## config.mk

```make
export PLATFORM = asap7
export DESIGN_NAME = vend_controller_flat
export DESIGN_NICKNAME = d
export VERILOG_FILES = /design/src/rtl/vend_controller_if.sv /design/src/rtl/vend_controller.sv /design/src/flat_wrapper.sv
export SDC_FILE = /design/constraint.sdc
export NUM_CORES = 1
export LEC_CHECK = 0
export BUFFER_PORTS_ARGS = -buffer_cell BUFx2_ASAP7_75t_R
export CORE_MARGIN = 2
export CORE_UTILIZATION = 50
export CORNER = BC
export CTS_CLUSTER_DIAMETER = 5
export DETAILED_ROUTE_END_ITERATION = 7
export PLACE_DENSITY = 0.7
export SETUP_SLACK_MARGIN = 2.0
export SLEW_MARGIN = 20
export SYNTH_ARGS = -nofsm -noshare
export SYNTH_HDL_FRONTEND = slang
export SYNTH_SLANG_ARGS = --single-unit
export TNS_END_PERCENT = 50
```

## constraint.sdc

```tcl
# times in ps, capacitances in fF
create_clock -name clk -period 1616 [get_ports clk]
set_clock_uncertainty 10 [all_clocks]
set_input_delay 242.4 -clock clk [delete_from_list [all_inputs] [get_ports clk]]
set_output_delay 242.4 -clock clk [all_outputs]
set_load 0.5 [all_outputs]
```

## src/rtl/vend_controller_if.sv

```systemverilog
// vend_controller_if: coin/select request inputs and vend/change/status outputs of the vending controller.
interface vend_controller_if;
  logic dollar, quarter, dime, nickel, select_valid, cancel;
  logic [1:0] select, item_out;
  logic [8:0] balance;
  logic vend, insufficient, coin_return, change_q, change_d, change_n, busy;
  modport master(
    output dollar, quarter, dime, nickel, select_valid, select, cancel,
    input balance, vend, item_out, insufficient, coin_return, change_q, change_d, change_n, busy
  );
  modport slave(
    input dollar, quarter, dime, nickel, select_valid, select, cancel,
    output balance, vend, item_out, insufficient, coin_return, change_q, change_d, change_n, busy
  );
endinterface

```

## src/rtl/vend_controller.sv

```systemverilog
// vend_controller: coin-credit vending FSM with largest-first change; VEND_AUTO_CHANGE_EN refunds leftover credit after each vend.
module vend_controller #(
  parameter logic [8:0] PRICE0 = 9'd100,
  parameter logic [8:0] PRICE1 = 9'd125,
  parameter logic [8:0] PRICE2 = 9'd150,
  parameter logic [8:0] PRICE3 = 9'd75,
  parameter logic [8:0] MAX_BALANCE = 9'd500
) (
  input logic clk,
  input logic reset,
  vend_controller_if.slave bus
);
  localparam logic [1:0] IDLE = 2'd0, COLLECT = 2'd1, VEND = 2'd2, CHANGE = 2'd3;
  logic [1:0] state, state_n, post_vend;
  logic [8:0] sum, credit, price, give, bal_n;
  logic open, over, accept, sel, afford, vend_n;
  always_comb begin
    sum = (bus.dollar ? 9'd100 : 9'd0) + (bus.quarter ? 9'd25 : 9'd0) + (bus.dime ? 9'd10 : 9'd0) + (bus.nickel ? 9'd5 : 9'd0);
    open = state == IDLE || state == COLLECT;
    over = {1'b0, bus.balance} + {1'b0, sum} > {1'b0, MAX_BALANCE};
    accept = open && sum != 9'd0 && !over;
    credit = accept ? bus.balance + sum : bus.balance;
    price = bus.select == 2'd0 ? PRICE0 : bus.select == 2'd1 ? PRICE1 : bus.select == 2'd2 ? PRICE2 : PRICE3;
    afford = bus.balance >= price;
    sel = state == COLLECT && !bus.cancel && bus.select_valid;
    vend_n = sel && afford;
    give = state != CHANGE ? 9'd0 : bus.balance >= 9'd25 ? 9'd25 : bus.balance >= 9'd10 ? 9'd10 : bus.balance >= 9'd5 ? 9'd5 : 9'd0;
    bal_n = state == CHANGE ? bus.balance - give : vend_n ? credit - price : credit;
    state_n = state == IDLE ? (accept ? COLLECT : IDLE)
            : state == COLLECT ? (bus.cancel ? CHANGE : vend_n ? VEND : COLLECT)
            : state == VEND ? post_vend
            : (bus.balance == 9'd0 ? IDLE : CHANGE);
  end
`ifdef VEND_AUTO_CHANGE_EN
  assign post_vend = CHANGE;
`else
  assign post_vend = bus.balance != 9'd0 ? COLLECT : IDLE;
`endif
  assign bus.busy = state == VEND || state == CHANGE;
  always_ff @(posedge clk or posedge reset)
    if (reset) begin
      state <= IDLE;
      bus.balance <= 9'd0;
      bus.vend <= 1'b0;
      bus.item_out <= 2'd0;
      bus.insufficient <= 1'b0;
      bus.coin_return <= 1'b0;
      bus.change_q <= 1'b0;
      bus.change_d <= 1'b0;
      bus.change_n <= 1'b0;
    end else begin
      state <= state_n;
      bus.balance <= bal_n;
      bus.vend <= vend_n;
      if (vend_n) bus.item_out <= bus.select;
      bus.insufficient <= sel && !afford;
      bus.coin_return <= sum != 9'd0 && !accept;
      bus.change_q <= give == 9'd25;
      bus.change_d <= give == 9'd10;
      bus.change_n <= give == 9'd5;
    end
endmodule

```

## src/flat_wrapper.sv

```systemverilog
// flat-port wrapper written by rule: the top's interface ports become plain ports
module vend_controller_flat 
#(
  parameter logic [8:0] PRICE0 = 9'd100,
  parameter logic [8:0] PRICE1 = 9'd125,
  parameter logic [8:0] PRICE2 = 9'd150,
  parameter logic [8:0] PRICE3 = 9'd75,
  parameter logic [8:0] MAX_BALANCE = 9'd500
)
  (clk, reset, bus_dollar, bus_quarter, bus_dime, bus_nickel, bus_select_valid, bus_select, bus_cancel, bus_balance, bus_vend, bus_item_out, bus_insufficient, bus_coin_return, bus_change_q, bus_change_d, bus_change_n, bus_busy);
  vend_controller_if bus_i ();
  input logic clk;
  input logic reset;
  input wire logic [$bits(bus_i.dollar)-1:0] bus_dollar;
  input wire logic [$bits(bus_i.quarter)-1:0] bus_quarter;
  input wire logic [$bits(bus_i.dime)-1:0] bus_dime;
  input wire logic [$bits(bus_i.nickel)-1:0] bus_nickel;
  input wire logic [$bits(bus_i.select_valid)-1:0] bus_select_valid;
  input wire logic [$bits(bus_i.select)-1:0] bus_select;
  input wire logic [$bits(bus_i.cancel)-1:0] bus_cancel;
  output wire logic [$bits(bus_i.balance)-1:0] bus_balance;
  output wire logic [$bits(bus_i.vend)-1:0] bus_vend;
  output wire logic [$bits(bus_i.item_out)-1:0] bus_item_out;
  output wire logic [$bits(bus_i.insufficient)-1:0] bus_insufficient;
  output wire logic [$bits(bus_i.coin_return)-1:0] bus_coin_return;
  output wire logic [$bits(bus_i.change_q)-1:0] bus_change_q;
  output wire logic [$bits(bus_i.change_d)-1:0] bus_change_d;
  output wire logic [$bits(bus_i.change_n)-1:0] bus_change_n;
  output wire logic [$bits(bus_i.busy)-1:0] bus_busy;
  assign bus_i.dollar = bus_dollar;
  assign bus_i.quarter = bus_quarter;
  assign bus_i.dime = bus_dime;
  assign bus_i.nickel = bus_nickel;
  assign bus_i.select_valid = bus_select_valid;
  assign bus_i.select = bus_select;
  assign bus_i.cancel = bus_cancel;
  assign bus_balance = bus_i.balance;
  assign bus_vend = bus_i.vend;
  assign bus_item_out = bus_i.item_out;
  assign bus_insufficient = bus_i.insufficient;
  assign bus_coin_return = bus_i.coin_return;
  assign bus_change_q = bus_i.change_q;
  assign bus_change_d = bus_i.change_d;
  assign bus_change_n = bus_i.change_n;
  assign bus_busy = bus_i.busy;
  vend_controller #(.PRICE0(PRICE0), .PRICE1(PRICE1), .PRICE2(PRICE2), .PRICE3(PRICE3), .MAX_BALANCE(MAX_BALANCE)) u_core (.clk(clk), .reset(reset), .bus(bus_i));
endmodule
```

==> summary.md, run 1 <==
| Metric | Value |
|---|---|
| Ratio of final minimum period to clock period | around 46% |
| Global Route Usage Sum | 6.21% |
| Area of the multi-input gates | 33.1 sq um |
| Ys Warns | 1 |
| Horizontal die dimension | 13.4 um |
| Top area cells in the synthesized netlist | DFFASRHQNx1_ASAP7_75t_R, XNOR2x2_ASAP7_75t_R, AO21x1_ASAP7_75t_R |
| Yosys reg bits | 19 |
| Fraction of final layout cells with drive strength greater than 1 | 42.5% |
| Status | finished, final reports clean |
| Startpoint type of the worst setup path | input pin |
| Count of cells resized by post-cts repair | 0 |
| # DRC | 0 |
| Unique masters post-synth | 46 |
| Max frequency | 1340 MHz |
| Maximum number of buffers from clock root to sink | 2 |
| Top cell type by total area after synthesis | DFFASRHQNx1_ASAP7_75t_R |
| Total leakage power | 28.4 nW |
| FFs w/ async S/R, synth | 100% |
| Sequential cell area in the final layout | ~7 sq um |
| Transition time at the pin with the least slew margin | 121 ps |
| Number of vias per cell | 7.57 |
| Congestion Overflow GR | 0 |
| Count of vias placed by the detailed router | 3451 |
| Total of endpoints with negative setup slack in the final report | 0 |
| Number of sinks driven by the clock tree | 19 |
| Drt total wl | 939 um |
| Commonest non-fill, non-tap cell in the layout | INVx1_ASAP7_75t_R |
| Die outline area | 179 sq um |
| Core region area | 85.3 sq um |
| Post-CTS Hold Buffers | 0 |
| Clk Tree Root Cell | BUFx2_ASAP7_75t_R |
| Unrepaired setup endpoints after global routing | no |
| Peak supply drop | 1.53 mV |
| Pre-Repair DR Iteration Count | 4 |
| Fillcell total | slightly below 500 |
| Estimated wirelength of the detail-placed design | 762 um |
| Required time at the endpoint of the critical path | 1640 ps |
| Starting density of the core | 51.5% |
| Area share of the largest cell type after synthesis | 16.4% |
| Total clock buffers created by CTS | 3 |
| Commonest non-fill, non-tap cells in the layout | INVx1_ASAP7_75t_R, BUFx2_ASAP7_75t_R, AO21x1_ASAP7_75t_R |
| Number of H-tree branching levels | 1 |
| Final critical delay including setup and external delays | 747 ps |
| Net count reported at finish | 405 |
| Skew-Pair Late Insertion Delay | 36 ps |
| Fin cells | around 460 |
| Setup TNS Final | 0 ps |
| Main synth FF type | DFFASRHQNx1_ASAP7_75t_R |
| Kind of capture point of the worst setup path | flop |
| CP Data Arrival Time | 770 ps |
| Count of port buffers added during placement | 27 |
| First-pass GRT wire length | 1.49 mm |
| Synthesized netlist cell count | 360 |
| Vertical die dimension | 13.4 um |
| Area growth, synth to finish | 7.77% |
| N_diodes | 0 |
| Pin count of the biggest net entering global routing | 20 |
| Kind of critical path | input pin to flop |
| Placement row count | 34 |
| Synthesized area divided by synthesized cell count | 0.122 sq um |
| Cell area after synthesis | 43.9 sq um |
| Power density over the cells | between 5000 and 6000 nW/um^2 |
| Total setup buffers inserted after CTS | 0 |
| Via count of the first global-routing pass | 2971 |
| Routed len/inst | 2.06 um |
| Clock tree from TritonCTS | done |
| Clock transition time at the flip-flop clock pins of the worst setup and hold paths | 28 ps |
| Final GP Congestion | 0.579 |
| Placed Cells | 452 |
| Final-layout worst hold slack | 47.9 ps |
| Max-slew headroom | 62.1% |
| Number of DRC violations after detailed-routing iteration 0 | 95 |
| Number of top-level pins | 28 |
| Worst-path fanout max | 15 |
| Sequential element share of the synthesized area | 16.4% |
| Max Slew Vio Count | 0 |
| Number of max-cap violations | 0 |
| Count of final hold-check violations | 0 |
| Kind of path behind the tightest hold check | flop to flop |
| Residual antenna-violating net count after detailed routing | 0 |
==> Yosys cell counts (all sizes together) (7+ instances only) <==
library cell	instances
INV	41
AO21	29
AND2	27
XNOR2	27
OA21	23
BUF	21
AND3	19
DFFASRHQN	19
NAND2	18
OA211	12
OR2	11
AOI21	10
OAI21	9
OR3	9
AND4	8
AO32	7
NOR2	7
==> per-stage QoR <==
| stage | worst slack [ps] | total power, mW | util [%] | area (sq um) |
|---|---|---|---|---|
| CTS | 873 | 0.275 | 55.5 | 47.3 |
| floorplan | 857 | 0.241 | - | 44.7 |
| detailed placement | 835 | 0.262 | 55.0 | 46.9 |
| global route | 856 | 0.285 | 55.5 | 47.3 |
| global placement | 844 | 0.261 | 55.0 | 46.9 |
| finish | 869 | 0.275 | 55.5 | 47.3 |
==> critical path: stages <==
cell and delay, ps:
BUFx2_ASAP7_75t_R 28, XOR2x2_ASAP7_75t_R 36, AND2x2_ASAP7_75t_R 18, FAx1_ASAP7_75t_R 17
FAx1_ASAP7_75t_R 30, FAx1_ASAP7_75t_R 32, INVx1_ASAP7_75t_R 23, AND4x1_ASAP7_75t_R 27
OA31x2_ASAP7_75t_R 22, XNOR2x2_ASAP7_75t_R 29, AO221x1_ASAP7_75t_R 28, AOI211x1_ASAP7_75t_R 34
OA21x2_ASAP7_75t_R 26, OR2x2_ASAP7_75t_R 23, FAx1_ASAP7_75t_R 26, AO32x1_ASAP7_75t_R 25
OA211x2_ASAP7_75t_R 27, OA211x2_ASAP7_75t_R 32, OA211x2_ASAP7_75t_R 24, AO211x2_ASAP7_75t_R 17
==> per-layer routing <==
layer,track usage (%),up-vias,wire length (um)
M6,0,0,0
M3,12.4,183,455
M7,0,-,0
M2,15.2,1936,379
M4,1.06,18,85
M1,-,1314,-
M5,1.29,0,18
==> flip-flops by register name (all words and copies together), names as in the netlist <==
| register | flops |
|---|---|
| u_core.bus.change_q | 1 |
| u_core.bus.change_n | 1 |
| u_core.state | 2 |
| u_core.bus.coin_return | 1 |
| u_core.bus.item_out | 2 |
| u_core.bus.vend | 1 |
| u_core.bus.balance | 9 |
| u_core.bus.change_d | 1 |
| u_core.bus.insufficient | 1 |
==> kinds of logic (layout without fill, tap and decap cells) <==
group | Yosys count | after routing | share of synthesized area (%)
AO/OA/AOI/OAI | 126 | 126 | 36.2
XOR/XNOR | 29 | 29 | 10.6
adder cells (fa/ha/maj) | 9 | 9 | 3.68
buffers and inverters | 62 | 72 | 8.16
flip-flops | 19 | 19 | 16.4
other | 1 | 19 | 0.0996
AND/OR/NAND/NOR | 114 | 114 | 24.8
==> where the power goes <==
group / total [mW] / switching, mW / leakage [nW] / internal (mW)
clock: 0.0128 / 0.00613 / 0.359 / 0.00671
combinational: 0.217 / 0.0978 / 25.8 / 0.119
sequential: 0.0452 / 0.0174 / 2.20 / 0.0278
==> final cells by class <==
| cell class | instances | share of cell area (%) |
|---|---|---|
| clock buffer | 4 | 0.955 |
| inverter | 41 | 3.82 |
| multi-input combinational | 278 | 69.9 |
| sequential | 19 | 15.2 |
| tap | 68 | 4.19 |
| tie | 19 | 1.76 |
| timing repair buffer | 27 | 4.16 |
==> path summary, 6_finish.rpt <==
path,startpoint,endpoint,slack [ps],cells after the start
worst max-delay path,bus_quarter,u_core.bus.balance[6],869,20
worst min-delay path,u_core.state[0],u_core.state[1],48,2
worst max register to register,u_core.bus.balance[0],u_core.bus.balance[6],1048,19
worst min register to register,u_core.state[0],u_core.state[1],48,2
max in group asynchronous,reset,u_core.bus.balance[0],1353,2
min in group asynchronous,reset,u_core.bus.item_out[1],221,2
No activity file was read; power rests on OpenSTA's default activity.
==> run 2: changes to the inputs <==
Settings changed: ABC_AREA set to 1, PLACE_DENSITY 0.7 to 0.73.
Clock period 1616 ps to 664 ps, I/O delays scaled along.
==> run 2 against run 1 <==
Utilization grew 1.4 points. Sequential power rose by 130%. Clock-buffer cell count stayed put. Largest cell class unchanged.
==> summary.md, run 2 <==
| Metric | Value |
|---|---|
| Fraction of final layout cells with drive strength greater than 1 | 25.7% |
| Unrepaired setup endpoints after global routing | no |
| Power density over the cells | ~16000 nW/um^2 |
| Count of vias placed by the detailed router | 2998 |
| Drt total wl | 829 um |
| Clock tree from TritonCTS | done |
| Worst-case setup margin in the final layout | 88.0 ps |
| Setup TNS Final | 0 ps |
| FFs w/ async S/R, synth | 100% |
| Fraction of power consumed by the clock network | 4.0% |
| Number of vias per cell | 6.21 |
| R2r setup slk | 126 ps |
| Cell area after synthesis | 43.6 sq um |
| Estimated wirelength of the detail-placed design | 733 um |
| Number of cells on the critical path | 23 |
| Placement row count | 33 |
| Net count reported at finish | 434 |
| Routed len/inst | 1.72 um |
| Synthesized netlist cell count | 383 |
| Crit path max-delay cell type | AOI21x1_ASAP7_75t_R |
| Final GP Congestion | roughly 0.6 |
| Switching portion of total power | a little over half |
| Critical path's largest stage delay | 44 ps |
| Part of the total power dissipated in combinational logic | 82.2% |
| Reg2reg path depth | 19 |
| Count of final hold-check violations | 0 |
| Max-slew headroom | about 64% |
| Final critical delay including setup and external delays | roughly 580 ps |
| Transition time at the pin with the least slew margin | between 100 and 150 ps |
| Ordered cell list for the critical path | BUFx2 > NOR2x1 > INVx2 > NAND2x1 > AOI21x1 > FAx1 > FAx1 > FAx1 > INVx1 > XOR2x2 > NOR2x1 > NAND2x1 > AOI21x1 > AOI21x1 > BUFx3 > NAND2x2 > AOI21x1 > FAx1 > NAND3x1 > INVx2 > OAI21x1 > AOI21x1 > OAI21x1 |
| Required time at the endpoint of the critical path | just under 700 ps |
| Net load switching power | 395 uW |
| FF-to-FF Start | u_core.bus.balance[1] |
| Number of sinks driven by the clock tree | 19 |
| Largest reg by FF count | u_core.bus.balance |
| Worst-path fanout max | 11 |
| Setup Slack @ Placement | 51.1 ps |
| Startpoint type of the worst setup path | input pin |
| First-pass GRT wire length | between 1 and 1.5 mm |
| Family with the most delay on the worst path | adder cells |
| Kind of critical path | input pin to flop |
| Commonest non-fill, non-tap cell in the layout | INVx1_ASAP7_75t_R |
| Area of the multi-input gates | 31.3 sq um |
| Flop pwr share | approximately 14% |
| Clock transition time at the flip-flop clock pins of the worst setup and hold paths | 23 ps |
| Number of max-cap violations | 0 |
| Via count of the first global-routing pass | 2932 |
| Congestion Overflow GR | 0 |
| Max FFs per register | 9 |
| Total of endpoints with negative setup slack in the final report | 0 |
| Ratio of final minimum period to clock period | a little under 90% |
| Clk Tree Root Cell | BUFx2_ASAP7_75t_R |
| Peak supply drop | 3.67 mV |
| Count of cells resized by post-cts repair | 0 |
| Sequential cell area in the final layout | a little over 7 sq um |
| Source of the worst hold timing path | u_core.bus.item_out[0] |
| Post-CTS Hold Buffers | 0 |
| Status | finished, final reports clean |
| Number of top-level pins | 28 |
| N_diodes | 0 |
| Total clock buffers created by CTS | 3 |
| Pre-Repair DR Iteration Count | 2 |
| Vertical die dimension | approximately 13 um |
| Library cell with the highest instance count after synthesis | INVx1_ASAP7_75t_R |
| Commonest non-fill, non-tap cells in the layout | INVx1_ASAP7_75t_R, NAND2x1_ASAP7_75t_R, NOR2x1_ASAP7_75t_R |
| Max frequency | 1740 MHz |
| CP bufs+invs | 5 |
| Starting density of the core | 52.9% |
| Core region area | roughly 82 sq um |
| Post-route total power | 754 uW |
| Pin count of the biggest net entering global routing | 20 |
| Ys Warns | 1 |
| Top cell type by total area after synthesis | DFFASRHQNx1_ASAP7_75t_R |
| Number of DRC violations after detailed-routing iteration 0 | 31 |
| Total setup buffers inserted after CTS | 0 |
| Top area cells in the synthesized netlist | DFFASRHQNx1_ASAP7_75t_R, NAND2x1_ASAP7_75t_R, OAI21x1_ASAP7_75t_R |
| Registers with the most flip-flops | u_core.bus.balance x9, u_core.bus.item_out x2, u_core.state x2 |
| Skew-Pair Late Insertion Delay | ~35 ps |
| Die outline area | 178 sq um |
| CP Data Arrival Time | 588 ps |
| Area growth, synth to finish | 7.57% |
| Total leakage power | 27.2 nW |
| Unique masters post-synth | 39 |
| Sequential element share of the synthesized area | 16.5% |
| Worst hold path endpoint | u_core.bus.item_out[0] |
| Number of cells on the worst hold path | 1 |
| Synthesized area divided by synthesized cell count | 0.114 sq um |
| Kind of path behind the tightest hold check | flop to flop |
| Global Route Usage Sum | 5.73% |
| Residual antenna-violating net count after detailed routing | 0 |
| Kind of capture point of the worst setup path | flop |
| Finished Core Util | 56.9% |
| Most used cell, CP | AOI21x1_ASAP7_75t_R |
| Count of port buffers added during placement | 27 |
| Yosys reg bits | 19 |
| Main synth FF type | DFFASRHQNx1_ASAP7_75t_R |
| Pint | 359 uW |
| Max Slew Vio Count | 0 |
| Horizontal die dimension | 13.3 um |
| Endpoint of the lowest-slack register-to-register path | u_core.bus.balance[6] |
| Fillcell total | about 470 |
| Number of H-tree branching levels | 1 |
| Leading cell types by count after synthesis | INVx1_ASAP7_75t_R, NAND2x1_ASAP7_75t_R, NOR2x1_ASAP7_75t_R |
| # DRC | 0 |
| Area share of the largest cell type after synthesis | between 10% and 20% |
| Maximum number of buffers from clock root to sink | 2 |
-- run 2: metrics by stage --
stage	hold WS, ps	area, sq um	cells
after floorplan	27.1	44.3	401
after global placement	28.4	46.4	479
after detailed placement	28.7	46.4	479
after CTS	28.8	46.8	483
after global routing	29.9	46.8	483
final	28.9	46.8	483
-- run 2: per-layer routing --
metal / vias to the layer above / global-route usage [%] / routed length (um)
M1: 1258 / - / -
M2: 1624 / 13.0 / 332
M3: 102 / 12.4 / 427
M4: 14 / 1.13 / 55
M5: 0 / 0.975 / 13
M6: 0 / 0 / 0
M7: - / 0 / 0
-- run 2: area by class of cell --
cell class	count	share of cell area, %
Clock buffer	4	0.965
Inverter	66	6.54
Multi-Input combinational cell	281	66.9
Sequential cell	19	15.4
Tap cell	66	4.11
Tie cell	19	1.77
Timing Repair Buffer	28	4.39
-- run 2: power groups by stage --
stage               logic (mW)  clock network (mW)  registers (mW)
finish                   0.620              0.0301           0.104
global route             0.651              0.0315           0.106
CTS                      0.622              0.0305           0.104
detailed placement       0.621                   0           0.106
global placement         0.616                   0           0.105
floorplan                0.585                   0          0.0839
-- run 2: cell families (layout without fill, tap and decap cells) --
kind of cell | after synthesis | after routing | share of synthesized area (%)
other cells | 1 | 19 | 0.100
xor+xnor | 25 | 25 | 9.24
compound gates | 108 | 108 | 27.8
simple gates | 141 | 141 | 31.8
buf+inv | 82 | 98 | 11.4
fa+ha+maj | 7 | 7 | 3.11
flops | 19 | 19 | 16.5
-- run 2: how the worst max path moves through the flow --
| stage | start | to | slack, ps |
|---|---|---|---|
| 3_5_place_dp | bus_quarter | u_core.bus.balance[6] | 51 |
| 3_3_place_gp | bus_quarter | u_core.bus.balance[6] | 61 |
| 6_report | bus_quarter | u_core.bus.balance[6] | 88 |
| 5_1_grt | bus_quarter | u_core.bus.balance[6] | 62 |
| 2_1_floorplan | bus_dime | u_core.bus.balance[6] | 114 |
| 4_1_cts | bus_quarter | u_core.bus.balance[6] | 88 |
-- run 2: worst reg2reg max path: stages, from the launching register on --
cell and delay, ps:
DFFASRHQNx1_ASAP7_75t_R 69, INVx1_ASAP7_75t_R 40, FAx1_ASAP7_75t_R 25, FAx1_ASAP7_75t_R 39, FAx1_ASAP7_75t_R 40, INVx1_ASAP7_75t_R 28, XOR2x2_ASAP7_75t_R 35, NOR2x1_ASAP7_75t_R 13
NAND2x1_ASAP7_75t_R 13, AOI21x1_ASAP7_75t_R 11, AOI21x1_ASAP7_75t_R 44, BUFx3_ASAP7_75t_R 32, NAND2x2_ASAP7_75t_R 11, AOI21x1_ASAP7_75t_R 15, FAx1_ASAP7_75t_R 29, NAND3x1_ASAP7_75t_R 34
INVx2_ASAP7_75t_R 9, OAI21x1_ASAP7_75t_R 11, AOI21x1_ASAP7_75t_R 9, OAI21x1_ASAP7_75t_R 10
==> run 3: changes to the inputs <==
Settings changed: CORE_ASPECT_RATIO set to 2, CORE_UTILIZATION 50 to 40, PLACE_DENSITY 0.73 to unset.
==> run 3 against run 2 <==
Register-to-register slack better by 2 ps. Worst setup slack better by 7.1 ps. Routed wire length rose by 10%. Design area is 2.8% higher. Flip-flop and latch count did not move. Clock power is 17% higher. First-iteration DRC count up 130%. Combinational power rose by 0.6%. Clock-buffer cell count is the same. Critical path depth stayed put. Critical endpoint unchanged. Largest power group unchanged.
==> summary.md, run 3 (synthesis results as in run 2) <==
| Metric | Value |
|---|---|
| Horizontal die dimension | about 11 um |
| Setup TNS Final | 0 ps |
| Final GP Congestion | roughly 0.59 |
| Global Route Usage Sum | roughly 5.4% |
| Setup Slack @ Placement | 52.4 ps |
| Flop pwr share | between 10% and 20% |
| Clk Tree Root Cell | BUFx4_ASAP7_75t_R |
| Number of vias per cell | 5.94 |
| Estimated wirelength of the detail-placed design | 783 um |
| Power density over the cells | 15900 nW/um^2 |
| Ordered cell list for the critical path | BUFx2 > NOR2x1 > INVx2 > NAND2x1 > AOI21x1 > FAx1 > FAx1 > FAx1 > INVx1 > XOR2x2 > NOR2x1 > NAND2x1 > AOI21x1 > AOI21x1 > BUFx3 > NAND2x2 > NAND2x1 > FAx1 > NAND3x1 > INVx2 > OAI21x1 > AOI21x1 > OAI21x1 |
| Fraction of final layout cells with drive strength greater than 1 | 25.7% |
| Max frequency | 1760 MHz |
| Clock tree from TritonCTS | done |
| Total of endpoints with negative setup slack in the final report | 0 |
| Worst-path fanout max | 10 |
| Crit path max-delay cell type | FAx1_ASAP7_75t_R |
| Core region area | ~110 sq um |
| Pint | 364 uW |
| Clock transition time at the flip-flop clock pins of the worst setup and hold paths | 16 ps |
| Total setup buffers inserted after CTS | 0 |
| Net count reported at finish | between 400 and 500 |
| R2r setup slk | 128 ps |
| Count of cells resized by post-cts repair | 0 |
| Registers with the most flip-flops | u_core.bus.balance x9, u_core.bus.item_out x2, u_core.state x2 |
| Pre-Repair DR Iteration Count | 2 |
| # DRC | 0 |
| Largest reg by FF count | u_core.bus.balance |
| Count of port buffers added during placement | 27 |
| Required time at the endpoint of the critical path | 680 ps |
| Drt total wl | 913 um |
| Count of vias placed by the detailed router | 3119 |
| Residual antenna-violating net count after detailed routing | 0 |
| Commonest non-fill, non-tap cells in the layout | INVx1_ASAP7_75t_R, NAND2x1_ASAP7_75t_R, NOR2x1_ASAP7_75t_R |
| Net load switching power | 399 uW |
| Starting density of the core | 41.0% |
| Fraction of power consumed by the clock network | between 4 and 5% |
| Commonest non-fill, non-tap cell in the layout | INVx1_ASAP7_75t_R |
| Routed len/inst | 1.74 um |
| Via count of the first global-routing pass | slightly below 3000 |
| Kind of path behind the tightest hold check | flop to flop |
| Number of max-cap violations | 0 |
| Max-slew headroom | a little over three fifths |
| Die outline area | 213 sq um |
| Switching portion of total power | ~52% |
| Status | finished, final reports clean |
| Number of H-tree branching levels | 1 |
| Congestion Overflow GR | 0 |
| Worst-case setup margin in the final layout | between 90 and 100 ps |
| Number of sinks driven by the clock tree | 19 |
| Kind of critical path | input pin to flop |
| Post-CTS Hold Buffers | 0 |
| N_diodes | 0 |
| Transition time at the pin with the least slew margin | 120 ps |
| Final critical delay including setup and external delays | between 500 and 600 ps |
| Critical path's largest stage delay | 39 ps |
| Part of the total power dissipated in combinational logic | 81.7% |
| Vertical die dimension | 18.8 um |
| Unrepaired setup endpoints after global routing | no |
| Placement row count | 54 |
| Skew-Pair Late Insertion Delay | 39 ps |
| Max FFs per register | 9 |
| Number of DRC violations after detailed-routing iteration 0 | 72 |
| Startpoint type of the worst setup path | input pin |
| Max Slew Vio Count | 0 |
| Total leakage power | 27.3 nW |
| Final-layout worst hold slack | 28.6 ps |
| Area growth, synth to finish | 10.6% |
| CP Data Arrival Time | ~590 ps |
| Number of top-level pins | 28 |
| Total clock buffers created by CTS | 3 |
| Pin count of the biggest net entering global routing | 20 |
| Maximum number of buffers from clock root to sink | 2 |
| Kind of capture point of the worst setup path | flop |
| Count of final hold-check violations | 0 |
| First-pass GRT wire length | 1.49 mm |
| Ratio of final minimum period to clock period | 85.7% |
| Peak supply drop | 2.41 mV |
-- run 3: layer usage --
layer | up-vias | routed length [um] | global-route usage [%]
M2 | 1755 | 334 | 11.0
M7 | - | 0 | 0
M1 | 1257 | - | -
M6 | 0 | 0 | 0
M5 | 0 | 24 | 1.03
M3 | 89 | 511 | 12.7
M4 | 18 | 42 | 1.08
-- run 3: per-stage QoR --
stage,power [mW],instance area (sq um),instances,utilization [%]
after global routing,0.799,48.2,525,45.3
final,0.764,48.2,525,45.3
after CTS,0.767,48.2,525,45.3
after detailed placement,0.731,47.6,521,44.8
after floorplan,0.669,44.3,401,-
after global placement,0.730,47.6,521,44.8
-- run 3: power groups by stage --
stage	clock (mW)	sequential, mW	combinational [mW]
2_1_floorplan	0	0.0839	0.585
3_3_place_gp	0	0.106	0.624
3_5_place_dp	0	0.106	0.625
4_1_cts	0.0354	0.105	0.626
5_1_grt	0.0365	0.106	0.656
6_report	0.0352	0.105	0.624
-- run 3: layout make-up --
type,instances,area (sq um)
tap,108,3.15
inverter,66,3.06
tie,19,0.831
clock buffer,4,0.539
multi-input combinational,281,31.3
sequential,19,7.20
timing repair buffer,28,2.06
fill,636,58.1
-- run 3: critical path: cells and delay by family --
| kind | cells | cell delay (ps) |
|---|---|---|
| AOI/OAI and AO/OA | 6 | 91 |
| adders and majority gates | 4 | 128 |
| and+or+nand+nor | 7 | 121 |
| xor gates and xnor gates | 1 | 35 |
| buffers and inverters | 5 | 104 |
-- run 3: worst paths after layout --
kind / from / end / depth (start not counted)
setup / recovery: bus_quarter / u_core.bus.balance[6] / 23
hold / removal: u_core.bus.item_out[0] / u_core.bus.item_out[0] / 1
setup reg to reg: u_core.bus.balance[0] / u_core.bus.balance[6] / 20
hold reg to reg: u_core.bus.item_out[0] / u_core.bus.item_out[0] / 1
max in group asynchronous: reset / u_core.bus.coin_return / 2
min in group asynchronous: reset / u_core.bus.vend / 2
